==> src/rtl/dmem_pkg.sv <==
// dmem_pkg: shared types and constants for the data-port arbiter.
//   state_e       - arbiter FSM states
//   SZ_B/H/W      - access size encodings (2'b11 is treated as a word)
//   GNT_CORE/LDR  - grant ids (also the bit index in the arbiter vectors)
package dmem_pkg;

    typedef enum logic [1:0] {
        IDLE = 2'd0,
        RD   = 2'd1,
        RMW  = 2'd2
    } state_e;

    localparam logic [1:0] SZ_B = 2'b00;
    localparam logic [1:0] SZ_H = 2'b01;
    localparam logic [1:0] SZ_W = 2'b10;

    localparam logic GNT_CORE = 1'b0;
    localparam logic GNT_LDR  = 1'b1;

endpackage

==> src/rtl/dmem_arbiter_rr_arb2.sv <==
// rr_arb2: two-input round-robin arbiter.
//   clock, reset_n - clock and asynchronous active-low reset
//   req[1:0]       - requests (bit 0 core, bit 1 loader)
//   advance        - a grant is being consumed this cycle; update history
//   gnt[1:0]       - one-hot grant (all zero when nobody asks)
module rr_arb2
    import dmem_pkg::*;
(
    input  logic       clock,
    input  logic       reset_n,
    input  logic [1:0] req,
    input  logic       advance,
    output logic [1:0] gnt
);

    // Id of the requester granted most recently; starts at loader so the core wins the first tie.
    logic last_r;

    // Grant selection: a lone requester wins, a tie goes to whoever was not granted last.
    always_comb begin
        gnt = 2'b00;
        if (req == 2'b11) begin
            if (last_r == GNT_LDR) begin
                gnt = 2'b01;
            end else begin
                gnt = 2'b10;
            end
        end else begin
            gnt = req;
        end
    end

    // Grant history register.
    always_ff @(posedge clock or negedge reset_n) begin
        if (!reset_n) begin
            last_r <= GNT_LDR;
        end else if (advance && (req != 2'b00)) begin
            last_r <= gnt[1];
        end else begin
            last_r <= last_r;
        end
    end

endmodule

==> src/rtl/dmem_arbiter.sv <==
// dmem_arbiter: shares the RAM data port between the core LSU (c_*) and the
// program loader (l_*). Word writes complete in the accept cycle; reads return
// data one cycle later; byte/half stores become a read then a merged write.
//   clock, reset_n        - clock, asynchronous active-low reset
//   c_req/we/size/addr/wdata, c_ready, c_rvalid, c_rdata - core port (byte address)
//   l_req/we/addr/wdata,  l_ready, l_rvalid, l_rdata     - loader port (word address)
//   mem_we/addr/wdata, mem_rdata - RAM data port (read data registered in the RAM)
//   busy                  - FSM is not in IDLE
module dmem_arbiter
    import dmem_pkg::*;
#(
    parameter  int DEPTH = 1024,
    localparam int AW    = $clog2(DEPTH)
) (
    input  logic          clock,
    input  logic          reset_n,
    input  logic          c_req,
    input  logic          c_we,
    input  logic [1:0]    c_size,
    input  logic [AW+1:0] c_addr,
    input  logic [31:0]   c_wdata,
    output logic          c_ready,
    output logic          c_rvalid,
    output logic [31:0]   c_rdata,
    input  logic          l_req,
    input  logic          l_we,
    input  logic [AW-1:0] l_addr,
    input  logic [31:0]   l_wdata,
    output logic          l_ready,
    output logic          l_rvalid,
    output logic [31:0]   l_rdata,
    output logic          mem_we,
    output logic [AW-1:0] mem_addr,
    output logic [31:0]   mem_wdata,
    input  logic [31:0]   mem_rdata,
    output logic          busy
);

    // Insert right-aligned store data into the selected lane of the old word.
    function automatic logic [31:0] merge_lane(input logic [31:0] old_w,
                                               input logic [31:0] new_d,
                                               input logic [1:0]  size,
                                               input logic [1:0]  off);
        logic [31:0] r;
        r = old_w;
        case (size)
            SZ_B: begin
                case (off)
                    2'd0:    r[7:0]   = new_d[7:0];
                    2'd1:    r[15:8]  = new_d[7:0];
                    2'd2:    r[23:16] = new_d[7:0];
                    2'd3:    r[31:24] = new_d[7:0];
                    default: r        = old_w;
                endcase
            end
            SZ_H: begin
                // Only off[1] picks the half; off[0] is ignored (no misalignment trap).
                if (off[1]) begin
                    r[31:16] = new_d[15:0];
                end else begin
                    r[15:0]  = new_d[15:0];
                end
            end
            default: r = new_d;
        endcase
        return r;
    endfunction

    state_e        state_r, state_nxt_s;
    logic [1:0]    gnt_s;
    logic          idle_s, accept_s, win_ldr_s;
    logic          req_we_s, req_word_s;
    logic [1:0]    req_size_s, req_off_s;
    logic [AW-1:0] req_addr_s;
    logic [31:0]   req_wdata_s;
    logic          gnt_r, we_r;
    logic [1:0]    size_r, off_r;
    logic [AW-1:0] addr_r;
    logic [31:0]   wdata_r, c_rdata_r, l_rdata_r;

    assign idle_s    = (state_r == IDLE);
    // reset_n gating keeps ready/mem_we low for the whole reset, not just after the state clears.
    assign accept_s  = reset_n & idle_s & (gnt_s != 2'b00);
    assign win_ldr_s = gnt_s[1];
    assign busy      = ~idle_s;

    rr_arb2 u_arb (
        .clock   (clock),
        .reset_n (reset_n),
        .req     ({l_req, c_req}),
        .advance (idle_s),
        .gnt     (gnt_s)
    );

    // Winner's request fields; the loader is always a word access at offset 0.
    always_comb begin
        req_we_s    = c_we;
        req_size_s  = c_size;
        req_addr_s  = c_addr[AW+1:2];
        req_off_s   = c_addr[1:0];
        req_wdata_s = c_wdata;
        if (win_ldr_s) begin
            req_we_s    = l_we;
            req_size_s  = SZ_W;
            req_addr_s  = l_addr;
            req_off_s   = 2'b00;
            req_wdata_s = l_wdata;
        end else begin
            req_we_s    = c_we;
        end
        req_word_s = (req_size_s != SZ_B) && (req_size_s != SZ_H);
    end

    // State register.
    always_ff @(posedge clock or negedge reset_n) begin
        if (!reset_n) begin
            state_r <= IDLE;
        end else begin
            state_r <= state_nxt_s;
        end
    end

    // Next state and RAM/handshake outputs.
    always_comb begin
        state_nxt_s = state_r;
        mem_we      = 1'b0;
        mem_addr    = addr_r;
        mem_wdata   = wdata_r;
        c_ready     = 1'b0;
        l_ready     = 1'b0;
        c_rvalid    = 1'b0;
        l_rvalid    = 1'b0;
        case (state_r)
            IDLE: begin
                if (accept_s) begin
                    c_ready   = ~win_ldr_s;
                    l_ready   = win_ldr_s;
                    mem_addr  = req_addr_s;
                    mem_wdata = req_wdata_s;
                    if (!req_we_s) begin
                        state_nxt_s = RD;
                    end else if (req_word_s) begin
                        mem_we      = 1'b1;
                        state_nxt_s = IDLE;
                    end else begin
                        state_nxt_s = RMW;
                    end
                end else begin
                    state_nxt_s = IDLE;
                end
            end
            RD: begin
                c_rvalid    = (gnt_r == GNT_CORE);
                l_rvalid    = (gnt_r == GNT_LDR);
                state_nxt_s = IDLE;
            end
            RMW: begin
                mem_we      = we_r;
                mem_wdata   = merge_lane(mem_rdata, wdata_r, size_r, off_r);
                state_nxt_s = IDLE;
            end
            default: begin
                state_nxt_s = IDLE;
            end
        endcase
    end

    // Capture the accepted request.
    always_ff @(posedge clock or negedge reset_n) begin
        if (!reset_n) begin
            gnt_r   <= GNT_CORE;
            we_r    <= 1'b0;
            size_r  <= 2'b00;
            off_r   <= 2'b00;
            addr_r  <= '0;
            wdata_r <= 32'h0000_0000;
        end else if (accept_s) begin
            gnt_r   <= win_ldr_s;
            we_r    <= req_we_s;
            size_r  <= req_size_s;
            off_r   <= req_off_s;
            addr_r  <= req_addr_s;
            wdata_r <= req_wdata_s;
        end else begin
            gnt_r   <= gnt_r;
            we_r    <= we_r;
            size_r  <= size_r;
            off_r   <= off_r;
            addr_r  <= addr_r;
            wdata_r <= wdata_r;
        end
    end

    // Read-data hold registers so rdata keeps its last value between pulses.
    always_ff @(posedge clock or negedge reset_n) begin
        if (!reset_n) begin
            c_rdata_r <= 32'h0000_0000;
            l_rdata_r <= 32'h0000_0000;
        end else begin
            c_rdata_r <= c_rvalid ? mem_rdata : c_rdata_r;
            l_rdata_r <= l_rvalid ? mem_rdata : l_rdata_r;
        end
    end

    // Read data is passed straight through during the valid pulse.
    always_comb begin
        if (c_rvalid) begin
            c_rdata = mem_rdata;
        end else begin
            c_rdata = c_rdata_r;
        end
        if (l_rvalid) begin
            l_rdata = mem_rdata;
        end else begin
            l_rdata = l_rdata_r;
        end
    end

endmodule

==> config.mk <==
export PLATFORM = ihp-sg13g2
export DESIGN_NAME = dmem_arbiter
export DESIGN_NICKNAME = d
export VERILOG_FILES = /design/src/rtl/dmem_pkg.sv /design/src/rtl/dmem_arbiter_rr_arb2.sv /design/src/rtl/dmem_arbiter.sv
export SDC_FILE = /design/constraint.sdc
export NUM_CORES = 1
export LEC_CHECK = 0
export ABC_CLOCK_PERIOD_IN_PS = 1150
export BUFFER_PORTS_ARGS = -buffer_cell sg13g2_buf_2
export CAP_MARGIN = 10
export CORE_MARGIN = 20
export CORE_UTILIZATION = 46
export CTS_CLUSTER_SIZE = 6
export DETAILED_ROUTE_END_ITERATION = 8
export PLACE_DENSITY = 0.83
export SYNTH_ARGS = -nofsm -noshare
export SYNTH_HDL_FRONTEND = slang
export SYNTH_SLANG_ARGS = --single-unit
==> constraint.sdc <==
create_clock -name clock -period 1.15 [get_ports clock]
set_input_delay 0.23 -clock clock [delete_from_list [all_inputs] [get_ports clock]]
set_output_delay 0.23 -clock clock [all_outputs]
set_load 0.02 [all_outputs]
=== Word level (Yosys, flattened, before mapping) ===
Cells that the tools add are included.

* Add/sub/neg operators: 0
* Multipliers: 0
* Div/mod/pow operators: 0
* $lt $le $gt $ge: 0
* Equal/unequal tests: 8
* Shift-type cells: 0
* Mux-type cells: 34
* Bitwise logic cells: 5
* Reduce and logical (&&, ||, !) cells: 8

{| class="wikitable"
|+ Operators with widths
! cell !! count
|-
| two-way mux 32 bit || 4
|-
| one-hot mux 32 bit (2 select lines) || 2
|-
| two-way mux 16 bit || 2
|-
| two-way mux 8 bit || 4
|-
| two-way mux 10 bit || 3
|-
| two-way mux 2 bit || 8
|-
| two-way mux 1 bit || 10
|-
| equality test 2 bit (second input constant) || 4
|-
| equality test 2 x 1 -> 1 bit (second input constant) || 3
|-
| logical NOT 2 bit || 3
|-
| nonzero test 2 bit || 3
|-
| NOT 1 bit || 3
|-
| AND 1 bit || 2
|-
| logical AND 1 bit || 2
|-
| != test 2 x 1 -> 1 bit (second input constant) || 1
|-
| one-hot mux 1 bit (2 select lines) || 1
|}

* Bits in registers: 115
* Bits in latches: 0
* Memory bits (writable): 0
* Bits in read-only memories: 0
* Bits of input ports: 126
* Logic and storage cells: 65
* Memories kept: 0

=== Logic depth before layout (Yosys ltp) ===
Gate-level depths: netlist of the first run.

* Depth in word-level cells: 9
* Depth in mapped cells: 9
* Mapped depth without buffers: 6

=== Hierarchy ===
From an unflattened synthesis of the first run, not the netlist that was laid out.

* Cell total of the unflattened synthesis: 625
* Area total of the unflattened synthesis: 11370.8 um^2

{| class="wikitable"
|+ Modules (own cells, without submodules)
! module !! instances !! cells an instance !! area an instance (um^2)
|-
| dmem_arbiter || 1 || 617 || 11262.0
|-
| rr_arb2 || 1 || 8 || 108.9
|}

=== Least setup slack after synthesis of the first run ===
Ideal clock, no wire load.

* Path type: input port to output port
* Start: in c_req
* End: out mem_wdata[27]
* Arrival: 1.096 ns
* Required time: 0.920 ns
* Slack: -0.176 ns
* Stages: 7
* Buffers on the path: 2
* Cells stage by stage: nand2b_1 and2_1 buf_1 buf_4 mux2_1 nor2_1 nor4_1

* Word-level cells in the longest chain between the ends: 6
* Elaborated cells on any way between the ends: 7

{| class="wikitable"
|+ Ends and longest elaborated chain
! what !! line !! text
|-
| start, declared || dmem_arbiter.sv:17 || <nowiki>input logic c_req,</nowiki>
|-
| equality test 2 bit || dmem_arbiter_rr_arb2.sv:22 || <nowiki>if (req == 2'b11) begin</nowiki>
|-
| two-way mux 2 bit * || dmem_arbiter_rr_arb2.sv:22 ||
|-
| nonzero test 2 bit || dmem_arbiter.sv:83 || <nowiki>assign accept_s = reset_n & idle_s & (gnt_s != 2'b00);</nowiki>
|-
| AND 1 bit || dmem_arbiter.sv:83 ||
|-
| two-way mux 32 bit * || dmem_arbiter.sv:135 || <nowiki>if (accept_s) begin</nowiki>
|-
| one-hot mux 32 bit (2 select lines) * || dmem_arbiter.sv:133 || <nowiki>case (state_r)</nowiki>
|-
| end, declared || dmem_arbiter.sv:34 || <nowiki>output logic [31:0] mem_wdata,</nowiki>
|}

Every way passes the cells marked *; elsewhere a longest branch is shown, timed or not.

=== Worst setup path after layout of the first run ===
* Start: reg u_arb.last_r
* End: out mem_wdata[11]

* Word-level cells in the longest chain between the ends: 6
* Elaborated cells on any way between the ends: 7

{| class="wikitable"
|+ Ends and longest elaborated chain
! what !! line !! text
|-
| start, declared || dmem_arbiter_rr_arb2.sv:17 || <nowiki>logic last_r;</nowiki>
|-
| start signal, assigned || dmem_arbiter_rr_arb2.sv:38 || <nowiki>last_r <= gnt[1];</nowiki>
|-
| start signal, assigned || dmem_arbiter_rr_arb2.sv:40 || <nowiki>last_r <= last_r;</nowiki>
|-
| two-way mux 2 bit * || dmem_arbiter_rr_arb2.sv:23 || <nowiki>if (last_r == GNT_LDR) begin</nowiki>
|-
| two-way mux 2 bit * || dmem_arbiter_rr_arb2.sv:22 ||
|-
| nonzero test 2 bit || dmem_arbiter.sv:83 ||
|-
| AND 1 bit || dmem_arbiter.sv:83 ||
|-
| two-way mux 32 bit * || dmem_arbiter.sv:135 ||
|-
| one-hot mux 32 bit (2 select lines) * || dmem_arbiter.sv:133 ||
|}

Marked as above.

==> results of run 1 <==
-- final timing paths --
check                                end  depth (start not counted)           from
min                           state_r[1]                          2      c_size[1]
min in group asynchronous   l_rdata_r[0]                          3        reset_n
max reg2reg                 u_arb.last_r                         21   u_arb.last_r
max                        mem_wdata[11]                          8   u_arb.last_r
max in group asynchronous          gnt_r                          5        reset_n
min reg2reg                l_rdata_r[13]                          2  l_rdata_r[13]
-- layer usage --
layer	routed length (microns)	global-route usage, %	vias to the layer above	share of wire [%]
Metal5	22	0	-	0.061
Metal2	18900	30.2	3003	53
Metal1	-	-	3088	-
Metal4	1580	0.663	4	4.4
Metal3	15400	18.8	262	43
-- power groups by stage --
stage,sequential [W],clock [W],combinational [W]
6_report,0.00763,0.00584,0.00690
3_5_place_dp,0.00764,0,0.00496
3_3_place_gp,0.00760,0,0.00487
4_1_cts,0.00762,0.00582,0.00660
2_1_floorplan,0.00748,0,0.00273
5_1_grt,0.00772,0.00606,0.00730
-- state kept, by name (all words and copies together), names as in the netlist --
register      flops
addr_r           10
c_rdata_r        32
gnt_r             1
l_rdata_r        32
off_r             2
size_r            2
state_r           2
u_arb.last_r      1
wdata_r          32
we_r              1
-- metrics by stage --
stage,setup WS (ns),area [sq um],util [%]
after global placement,-0.246,14600,62.6
final,-0.628,18500,79.3
after global routing,-0.690,18500,79.3
after detailed placement,-0.267,14600,62.6
after floorplan,-0.0905,11200,-
after CTS,-0.532,18300,78.4
-- synth_stat cells --
cell type        count
sg13g2_buf_2        14
sg13g2_o21ai_1      64
sg13g2_a21oi_2      22
sg13g2_dfrbpq_1    115
sg13g2_buf_8         5
sg13g2_nor2b_1      14
sg13g2_and2_1       23
sg13g2_buf_16        1
sg13g2_a21oi_1      15
sg13g2_nor3_1        4
sg13g2_inv_1        49
sg13g2_nor4_1        4
sg13g2_buf_1        13
sg13g2_inv_4         1
sg13g2_or2_1         6
sg13g2_nand2b_1      6
sg13g2_a21o_1        5
sg13g2_nand3_1       3
sg13g2_nor2_2        3
sg13g2_nand3b_1      2
sg13g2_inv_2         1
sg13g2_a22oi_1      40
sg13g2_buf_4         8
sg13g2_mux2_1      120
sg13g2_nor2_1       15
sg13g2_nand2_1      10
sg13g2_a221oi_1      7
-- final cells by class --
type,count,share of cell area [%]
Clock buffer,49,8.11
Inverter,51,1.62
Sequential cell,115,30.4
Timing Repair Buffer,480,33.6
Clock inverter,13,0.382
Multi-Input combinational cell,363,25.9
-- kinds of logic after synthesis --
group                  count (synthesis)
AO/OA/AOI/OAI                        153
buffers and inverters                 92
flip-flops                           115
multiplexers                         120
AND/OR/NAND/NOR                       90
-- critical path, delay by kind of cell (launching register included) --
kind	cells	cell delay, ns
AO/OA/AOI/OAI	2	0.21
flip-flops	1	0.19
multiplexers	1	0.18
AND/OR/NAND/NOR	2	0.24
buffers and inverters	3	0.37
-- what timing repair did --
item | in CTS | in global routing
setup endpoints to repair | 115 | 161
endpoints found under the hold margin | 0 | 0
pin swaps | 27 | 30
setup buffers | 80 | 52
gates resized for setup | 142 | 65
==> summary.txt, run 1 <==
Die
  • I/O pins: 238
  • Row count: 40
  • Die H: 195 microns
  • Tap cells: 0
  • Starting density of the core: 47.2%
  • Die extent in x: 195 microns
  • Placeable core region: 0.0234 sq mm
  • Total Die Area: 0.0380 sq mm

Pwr
  • Share of total power consumed by net switching: 25.3%
  • Power density relative to cell area: 1100 mW/mm^2
  • Clk pwr share: 28.7%
  • Switching component of the power: 0.00515 W
  • IR drop worst, VDD: 0.0144 V
  • Leak Pwr: 538 nW
  • Total design power: 0.0204 W
  • P_int: 0.0152 W
  • Portion of total power attributed to sequential cells: 37.5%
  • Portion of total power attributed to combinational logic: 33.9%

CTS
  • Clock tree from TritonCTS: built
  • # hold bufs at CTS: 0
  • H-tree depth reported by CTS: 5
  • Largest buffer count on any clock path: 3
  • Cell chosen for the clock root: sg13g2_buf_8
  • Clock-pin slew of the registers on the worst-case setup and hold paths: 0.03 ns
  • Clock network latency to the later pin of the worst-skew pair: 0.37 ns
  • Total clock buffers created by CTS: 49
  • Sink Count: 115

Yosys
  • Synthesized instance count: 570
  • Area fraction in and, or, nand and nor cells after synthesis: 7.18%
  • Post-Synthesis Mean Instance Area: 19.3 sq um
  • Synth Net Count: 696
  • Main combinational cell family by area after synthesis: multiplexers
  • Xor/xnor cell area share of the yosys netlist: 0%
  • Fraction of synthesized area in multiplexers: 19.8%
  • Synth cell types: 27
  • Biggest area consumer among synthesized cells: sg13g2_dfrbpq_1
  • Synth top area cells: sg13g2_dfrbpq_1 51%, sg13g2_mux2_1 20%, sg13g2_o21ai_1 5.3%
  • Warnings from Yosys: 1
  • Top cell type's share of synthesized area: 51.1%
  • Share of the yosys chip area belonging to registers: 51.1%
  • Complex-gate fraction of the synthesized area: 14.8%
  • Synthesized cell area: 0.0110 sq mm
  • Number of flip-flops and latches in the synthesized netlist: 115

STA
  • Transition time of the tightest slew-check pin: 0.269 ns
  • Setup Skew: 0.00512 ns
  • Unrepaired setup endpoints after global routing: yes
  • Fin Hold WS: 0.0174 ns
  • Period utilisation layout: 155%
  • Number of hold-slack violations in the final timing report: 0
  • Post-layout worst setup margin: -0.628 ns
  • Normalized max-slew margin: 89.3%
  • Maximum achievable frequency: 562 MHz
  • Number of max-fanout violations in the final report: 1
  • Shortest clock period the worst path allows after layout: 1.78 ns
  • Setup TNS Final: -57.96 ns
  • Fin. max-slew vios: 0
  • Setup violators final: 154

Setup path
  • CP dominant cell by count: sg13g2_buf_2
  • Critical Path Sink Type: output pin
  • Library cell contributing the largest single delay on the critical path: sg13g2_dfrbpq_1
  • Register-to-register path setup slack: -0.48 ns
  • Signal arrival time at the worst endpoint: 1.55 ns
  • Critical path, cell by cell: nand2b_2 -> buf_2 -> and2_2 -> buf_4 -> mux2_1 -> a21oi_2 -> o21ai_1 -> buf_2
  • Crit path launch type: flip-flop
  • Required arrival time at the worst endpoint: 0.92 ns
  • Largest stage delay on the critical path: 0.19 ns
  • Largest fanout on the critical path: 5
  • Kind of critical path: reg -> out

Layout
  • Highest-count cells in the layout ignoring fill and taps: 215 x sg13g2_buf_2, 143 x sg13g2_buf_1, 127 x sg13g2_buf_8, 113 x sg13g2_dfrbpq_1, 100 x sg13g2_mux2_1
  • Area used by multi-input combinational logic: 0.00480 sq mm
  • P&R area growth vs syn: 68.2%
  • Leading cell type in the layout, fill and taps excluded: sg13g2_buf_2
  • Count of inserted antenna diode cells: 0
  • Reg area: 0.00564 sq mm
  • Fill count: 830
  • Finished Layout Cells: 1071
  • Number of nets in the layout: 1186
  • Ratio of cells with drive above 1 in the final layout: 44.0%

Route
  • Final antenna-violating net count: 0
  • Number of design rule violations left after detail routing: 0
  • Post-DR wirelength/cell: 33.5 microns
  • Pre-Repair DR Iteration Count: 5
  • DRT Wirelength: 35.9 mm
  • Detailed-route vias per instance: 5.94
  • Violation count after the first detailed-routing iteration: 417
  • Total via count after detailed routing: 6357

Hold path
  • Worst min-delay path category: in -> reg

Run status
  • Violated checks: max-fanout violations, negative setup slack
  • Result of the run: finished with violations

Place
  • Cell total after placement: 941
  • Number of input and output port buffers inserted: 237
  • Post-detailed-placement half-perimeter wirelength: 24.8 mm
  • Weighted congestion at the end of routability-driven global placement: 0.609

GRT
  • Maximum number of pins on one net before global-route repair: 17
  • Number of antenna violations at the first check in global routing: 0
  • Wire length of the first global-routing pass: 51.2 mm
  • Total congestion overflow: 0
  • Overall global routing resource usage: 12.1%
  • Via count of the first global-routing pass: 6621

Flow run
  • Max-capacitance violation count: 0
Note: power is estimated with default switching activity, not from simulation.
==> run 2: changes to the inputs <==
--- a/config.mk
+++ b/config.mk
@@ -10,9 +10,11 @@
 export CAP_MARGIN = 10
 export CORE_MARGIN = 20
 export CORE_UTILIZATION = 46
+export CTS_BUF_LIST = sg13g2_buf_16
 export CTS_CLUSTER_SIZE = 6
 export DETAILED_ROUTE_END_ITERATION = 8
 export PLACE_DENSITY = 0.83
+export RECOVER_POWER = 50
 export SYNTH_ARGS = -nofsm -noshare
 export SYNTH_HDL_FRONTEND = slang
 export SYNTH_SLANG_ARGS = --single-unit
==> run 2 against run 1 <==
Against the previous run:
- the run still ends with max-fanout violations, negative setup slack unresolved
- worst hold slack improved by 0.090 ns
- total power grew 12%
- critical path type unchanged
- wire length is 5.9% higher
==> summary.txt, run 2 (synthesis results as in run 1) <==
CTS
  • Largest buffer count on any clock path: 3
  • Sink Count: 115
  • # hold bufs at CTS: 0
  • H-tree depth reported by CTS: 5
  • Clock tree from TritonCTS: built
  • Clock-pin slew of the registers on the worst-case setup and hold paths: 0.02 ns
  • Clock network latency to the later pin of the worst-skew pair: 0.28 ns
  • Cell chosen for the clock root: sg13g2_buf_16
  • Total clock buffers created by CTS: 49

STA
  • Number of max-fanout violations in the final report: 1
  • Transition time of the tightest slew-check pin: 0.272 ns
  • Number of hold-slack violations in the final timing report: 0
  • Setup TNS Final: -48.78 ns
  • Unrepaired setup endpoints after global routing: yes
  • Setup Skew: 0.00362 ns
  • Post-layout worst setup margin: -0.524 ns
  • Normalized max-slew margin: 89.2%
  • Fin. max-slew vios: 0
  • Maximum achievable frequency: 597 MHz
  • Fin Hold WS: 0.107 ns
  • Shortest clock period the worst path allows after layout: 1.67 ns
  • Period utilisation layout: 146%
  • Setup violators final: 165

Pwr
  • Leak Pwr: 519 nW
  • Portion of total power attributed to combinational logic: 30.5%
  • Share of total power consumed by net switching: 24.5%
  • Portion of total power attributed to sequential cells: 33.5%
  • Clk pwr share: 36.0%
  • IR drop worst, VDD: 0.00976 V
  • P_int: 0.0172 W
  • Switching component of the power: 0.00558 W
  • Power density relative to cell area: 1170 mW/mm^2
  • Total design power: 0.0228 W

Route
  • Number of design rule violations left after detail routing: 0
  • Final antenna-violating net count: 0
  • Pre-Repair DR Iteration Count: 5
  • Post-DR wirelength/cell: 35.1 microns
  • Detailed-route vias per instance: 6.16
  • Total via count after detailed routing: 6662
  • Violation count after the first detailed-routing iteration: 441
  • DRT Wirelength: 38.0 mm

Layout
  • Count of inserted antenna diode cells: 0
  • Highest-count cells in the layout ignoring fill and taps: 217 x sg13g2_buf_2, 151 x sg13g2_buf_1, 112 x sg13g2_dfrbpq_1, 100 x sg13g2_mux2_1, 93 x sg13g2_buf_8
  • Number of nets in the layout: 1197
  • Area used by multi-input combinational logic: 0.00480 sq mm
  • Regs by FF count: c_rdata_r: 32 flops, l_rdata_r: 32 flops, wdata_r: 32 flops
  • Fill count: 708
  • Reg area: 0.00564 sq mm
  • Area of all placed cells without fillers: 0.0195 sq mm
  • Leading cell type in the layout, fill and taps excluded: sg13g2_buf_2
  • P&R area growth vs syn: 76.5%
  • Ratio of cells with drive above 1 in the final layout: 43.8%

GRT
  • Via count of the first global-routing pass: 6597
  • Number of antenna violations at the first check in global routing: 0
  • Total congestion overflow: 0
  • Maximum number of pins on one net before global-route repair: 17
  • Wire length of the first global-routing pass: 51.8 mm
  • Overall global routing resource usage: 12.3%

Setup path
  • Library cell contributing the largest single delay on the critical path: sg13g2_dfrbpq_1
  • Worst Path Buf+Inv: 4
  • CP dominant cell by count: sg13g2_buf_2
  • Top Family by Delay on Critical Path: buffers and inverters
  • Reg2reg path depth: 19
  • Critical Path Sink Type: output pin
  • Largest stage delay on the critical path: 0.18 ns
  • Critical path, cell by cell: nand2b_2 -> buf_2 -> nand2_2 -> buf_8 -> buf_1 -> mux2_1 -> a21oi_2 -> o21ai_1 -> buf_2
  • Crit path launch type: flip-flop
  • Required arrival time at the worst endpoint: 0.92 ns
  • Signal arrival time at the worst endpoint: 1.44 ns
  • Kind of critical path: reg -> out
  • Largest fanout on the critical path: 7
  • Startpoint of the lowest-slack register-to-register path: u_arb.last_r
  • Launching element of the worst setup path: u_arb.last_r
  • Stages on the worst setup path: 9

Die
  • Tap cells: 0
  • Row count: 40
  • Total Die Area: 0.0380 sq mm
  • Starting density of the core: 47.2%
  • I/O pins: 238
  • Placeable core region: 0.0234 sq mm
  • Die H: 195 microns
  • Die extent in x: 195 microns

Flow run
  • Max-capacitance violation count: 0

Hold path
  • Hold Crit Depth: 2
  • Hold Path Origin: c_size[1]
  • Worst min-delay path category: in -> reg

Place
  • Post-place instance area: 0.0146 sq mm
  • Number of input and output port buffers inserted: 237
  • Setup slack at placement: -0.267 ns
  • Post-detailed-placement half-perimeter wirelength: 24.8 mm
  • Weighted congestion at the end of routability-driven global placement: 0.609

Run status
  • Result of the run: finished with violations
  • Violated checks: max-fanout violations, negative setup slack
[run 2: cell types whose count changed in the layout (fill, tap and decap cells not counted), sizes merged]
cell,previous run,this run
buf,529,540
[run 2: metrics by stage]
step,utilization (%),std cells
after floorplan,-,570
after global placement,62.6,941
after detailed placement,62.6,941
after CTS,80.4,1075
after global routing,83.3,1082
final,83.3,1082
[run 2: what timing repair did]
item / CTS / global route
pin swaps: 25 / 29
setup buffers: 73 / 63
endpoints found under the setup margin: 115 / 166
gates resized for setup: 125 / 90
[run 2: path summary, 6_finish.rpt]
| kind | to | slack (ns) |
|---|---|---|
| max in group asynchronous | state_r[1] | -0.04 |
| hold reg to reg | l_rdata_r[10] | 0.30 |
| hold / removal | state_r[1] | 0.11 |
| min in group asynchronous | l_rdata_r[0] | 0.54 |
| setup reg to reg | u_arb.last_r | -0.44 |
| setup / recovery | mem_wdata[14] | -0.52 |
[run 2: final cells by class]
cell class	count	share of cell area, %
Timing Repair Buffer	491	33.1
Sequential cell	115	29.0
Multi-Input combinational cell	363	24.6
Clock buffer	49	11.4
Inverter	51	1.54
Clock inverter	13	0.364
[run 2: power groups by stage]
stage	combinational [W]	clock, W	sequential [W]
2_1_floorplan	0.00273	0	0.00748
3_3_place_gp	0.00487	0	0.00760
3_5_place_dp	0.00496	0	0.00764
4_1_cts	0.00640	0.00820	0.00763
5_1_grt	0.00733	0.00846	0.00773
6_report	0.00695	0.00823	0.00764
[run 2: routing by layer]
layer | up-vias | wire, microns | part of all wire (%) | GRT usage (%)
Metal4 | 13 | 2580 | 6.8 | 0.989
Metal2 | 3149 | 19500 | 51 | 30.8
Metal1 | 3122 | - | - | -
Metal5 | - | 148 | 0.39 | 0
Metal3 | 378 | 15800 | 41 | 18.9
==> run 3: changes to the inputs <==
--- a/config.mk
+++ b/config.mk
@@ -9,12 +9,14 @@
 export BUFFER_PORTS_ARGS = -buffer_cell sg13g2_buf_2
 export CAP_MARGIN = 10
 export CORE_MARGIN = 20
-export CORE_UTILIZATION = 46
+export CORE_UTILIZATION = 47
 export CTS_BUF_LIST = sg13g2_buf_16
 export CTS_CLUSTER_SIZE = 6
 export DETAILED_ROUTE_END_ITERATION = 8
-export PLACE_DENSITY = 0.83
+export GPL_TIMING_DRIVEN = 0
+export PLACE_DENSITY = 0.84
 export RECOVER_POWER = 50
 export SYNTH_ARGS = -nofsm -noshare
 export SYNTH_HDL_FRONTEND = slang
+export SYNTH_HIERARCHICAL = 1
 export SYNTH_SLANG_ARGS = --single-unit
==> run 3 against run 2 <==
Against the previous run:
- the flow still finishes with violations (max-fanout violations, negative setup slack)
- utilization is 1.1 points higher
- maximum frequency is 11% lower
- die area is 0.75% higher
- flip-flop and latch count stayed put
- worst hold slack better by 0.033 ns
- register-to-register slack worse by 0.19 ns
- clock power is 0.6% higher
==> summary.txt, run 3 <==
Run status
  • Result of the run: finished with violations
  • Violated checks: max-fanout violations, negative setup slack

Setup path
  • Launching element of the worst setup path: u_arb/last_r
  • Endpoint of the worst register-to-register path: wdata_r[20]
  • Kind of critical path: reg -> out
  • Crit path launch type: flip-flop
  • Startpoint of the lowest-slack register-to-register path: u_arb/last_r
  • Library cell contributing the largest single delay on the critical path: sg13g2_dfrbpq_2
  • Signal arrival time at the worst endpoint: 1.65 ns
  • Largest stage delay on the critical path: 0.19 ns
  • Required arrival time at the worst endpoint: 0.92 ns
  • Reg2reg path depth: 16
  • Critical path, cell by cell: nand2b_1 -> and2_2 -> o21ai_1 -> buf_2 -> buf_8 -> nor2_2 -> buf_8 -> buf_16 -> o21ai_1 -> a21o_1 -> buf_2
  • Largest fanout on the critical path: 8
  • Register-to-register path setup slack: -0.63 ns
  • Critical Path Sink Type: output pin

Place
  • Post-place instance area: 0.0141 sq mm
  • Setup slack at placement: -1.55 ns
  • Weighted congestion at the end of routability-driven global placement: 0.623
  • Post-detailed-placement half-perimeter wirelength: 26.6 mm
  • Number of input and output port buffers inserted: 237

Yosys
  • Most used DFF post-synth: sg13g2_dfrbpq_1
  • Post-Synthesis Mean Instance Area: 18.2 sq um
  • Area fraction in and, or, nand and nor cells after synthesis: 12.2%
  • Cell types with the highest counts after synthesis: 115 x sg13g2_dfrbpq_1, 96 x sg13g2_mux2_1, 74 x sg13g2_o21ai_1, 47 x sg13g2_a21oi_1, 45 x sg13g2_inv_1
  • Warnings from Yosys: 4
  • Synth cell types: 30
  • Xor/xnor cell area share of the yosys netlist: 0%
  • Synthesized cell area: 0.0114 sq mm
  • Main combinational cell family by area after synthesis: compound AO/OA/AOI/OAI gates
  • Synth top area cells: sg13g2_dfrbpq_1 50%, sg13g2_mux2_1 15%, sg13g2_o21ai_1 5.9%
  • Most frequently used cell type in the post-synthesis netlist: sg13g2_dfrbpq_1
  • Number of flip-flops and latches in the synthesized netlist: 115
  • Fraction of synthesized area in multiplexers: 15.3%
  • Synthesized instance count: 625
  • Top cell type's share of synthesized area: 49.5%
  • Synth Net Count: 751
  • Share of the yosys chip area belonging to registers: 49.5%
  • Biggest area consumer among synthesized cells: sg13g2_dfrbpq_1
  • Complex-gate fraction of the synthesized area: 15.4%

Die
  • I/O pins: 238
  • Tap cells: 0
  • Starting density of the core: 48.5%
  • Die extent in x: 196 microns
  • Placeable core region: 0.0234 sq mm
  • Die H: 196 microns
  • Total Die Area: 0.0382 sq mm
  • Row count: 40

Route
  • DRT Wirelength: 43.0 mm
  • Post-DR wirelength/cell: 39.4 microns
  • Pre-Repair DR Iteration Count: 5
  • Violation count after the first detailed-routing iteration: 800
  • Metal2 layer wirelength in the final routing: 21.2 mm
  • Final antenna-violating net count: 0
  • Total via count after detailed routing: 7325
  • Metal4 wire len: 4.59 mm
  • Number of design rule violations left after detail routing: 0
  • Sum of Metal3 wire segment lengths after detailed routing: 17.3 mm
  • Uppermost metal layer occupied by signal nets: Metal5
  • Detailed-route vias per instance: 6.71

STA
  • Maximum achievable frequency: 533 MHz
  • Setup violators final: 203
  • Shortest clock period the worst path allows after layout: 1.88 ns
  • Number of hold-slack violations in the final timing report: 0
  • Number of max-fanout violations in the final report: 1
  • Fin. max-slew vios: 0
  • Transition time of the tightest slew-check pin: 0.249 ns
  • Unrepaired setup endpoints after global routing: yes
  • Period utilisation layout: 163%
  • Setup Skew: 0.00778 ns
  • Normalized max-slew margin: 90.1%
  • Post-layout worst setup margin: -0.726 ns

Layout
  • Highest-count cells in the layout ignoring fill and taps: 215 x sg13g2_buf_2, 112 x sg13g2_dfrbpq_1, 109 x sg13g2_buf_1, 93 x sg13g2_buf_8, 89 x sg13g2_mux2_1
  • Number of nets in the layout: 1207
  • Fill count: 636
  • Regs by FF count: c_rdata_r: 32 flops, l_rdata_r: 32 flops, wdata_r: 32 flops
  • Final core utilization: 84.4%
  • P&R area growth vs syn: 74.0%
  • Ratio of cells with drive above 1 in the final layout: 41.8%
  • Count of inserted antenna diode cells: 0
  • Leading cell type in the layout, fill and taps excluded: sg13g2_buf_2
  • Area used by multi-input combinational logic: 0.00507 sq mm
  • Reg area: 0.00564 sq mm
  • Area of all placed cells without fillers: 0.0198 sq mm

Hold path
  • Hold Crit Depth: 3
  • Worst min-delay path category: in -> reg
  • End point of the worst hold path: off_r[0]
  • Hold Path Origin: c_addr[0]

Pwr
  • IR drop worst, VDD: 0.0184 V
  • Total design power: 0.0248 W
  • Leak Pwr: 521 nW
  • Power density relative to cell area: 1250 mW/mm^2

CTS
  • Sink Count: 115
  • Clock tree from TritonCTS: built
  • Clock network latency to the later pin of the worst-skew pair: 0.28 ns
  • H-tree depth reported by CTS: 5
  • Cell chosen for the clock root: sg13g2_buf_16
  • Largest buffer count on any clock path: 3
  • Clock-pin slew of the registers on the worst-case setup and hold paths: 0.02 ns
  • Total clock buffers created by CTS: 49

GRT
  • Maximum number of pins on one net before global-route repair: 17
  • Wire length of the first global-routing pass: 54.2 mm
  • Via count of the first global-routing pass: 6702
  • Number of antenna violations at the first check in global routing: 0
  • Overall global routing resource usage: 12.8%
  • Total congestion overflow: 0

Flow run
  • Max-capacitance violation count: 0
## run 3: changes by cell type after synthesis, sizes merged, moves of 10 or more
cell   change
a21o      +28
a21oi     +10
a22oi     -40
and2      -19
buf       +14
mux2      -24
nand2     +15
nor3      +13
o21ai     +10
## run 3: routing by layer
layer | global-route usage (%) | up-vias
Metal1 | - | 3217
Metal2 | 32.0 | 3552
Metal3 | 19.6 | 550
Metal4 | 1.23 | 6
Metal5 | 0 | -
## run 3: per-stage QoR
stage / hold WS (ns) / cells / TNS (ns)
floorplan: 0.267 / 625 / -6.91
global placement: 0.278 / 862 / -232.21
detailed placement: 0.282 / 925 / -145.03
CTS: 0.102 / 1038 / -58.99
global route: 0.121 / 1092 / -87.96
finish: 0.140 / 1092 / -73.57
## run 3: logic make-up after synthesis
group	Yosys count
AO/OA/AOI/OAI	170
buffers and inverters	101
flip-flops	115
multiplexers	96
AND/OR/NAND/NOR	143
## run 3: how the worst max path moves through the flow
| stage | end | cells after the start |
|---|---|---|
| floorplan | mem_addr[0] | 9 |
| global placement | mem_wdata[16] | 9 |
| detailed placement | mem_addr[6] | 15 |
| CTS | mem_addr[1] | 12 |
| global route | mem_wdata[16] | 11 |
| finish | mem_wdata[18] | 11 |
## run 3: report_power, final
| group | switching [W] | internal, W |
|---|---|---|
| Combinational | 0.00394 | 0.00441 |
| Sequential | 0.000520 | 0.00763 |
| Clock | 0.00209 | 0.00619 |
| Total | 0.00654 | 0.0182 |
## run 3: area by class of cell
class | instances | area share, %
Sequential cell | 115 | 28.5
Timing Repair Buffer | 412 | 27.8
Multi-Input combinational cell | 409 | 25.7
Clock buffer | 49 | 11.2
Buffer | 48 | 5.14
Inverter | 46 | 1.30
Clock inverter | 13 | 0.358
## run 3: critical path, delay by kind of cell, from the launching register on
kind / cells / cell delay, ns
buf+inv: 5 / 0.47
simple gates: 3 / 0.26
compound gates: 3 / 0.43
flops: 1 / 0.19
## run 3: timing repair
action,in CTS,in global routing
setup buffers,57,68
pin swaps,31,38
hold buffers,0,0
resized for setup,183,127
cloned,0,0
setup endpoints to repair,210,198
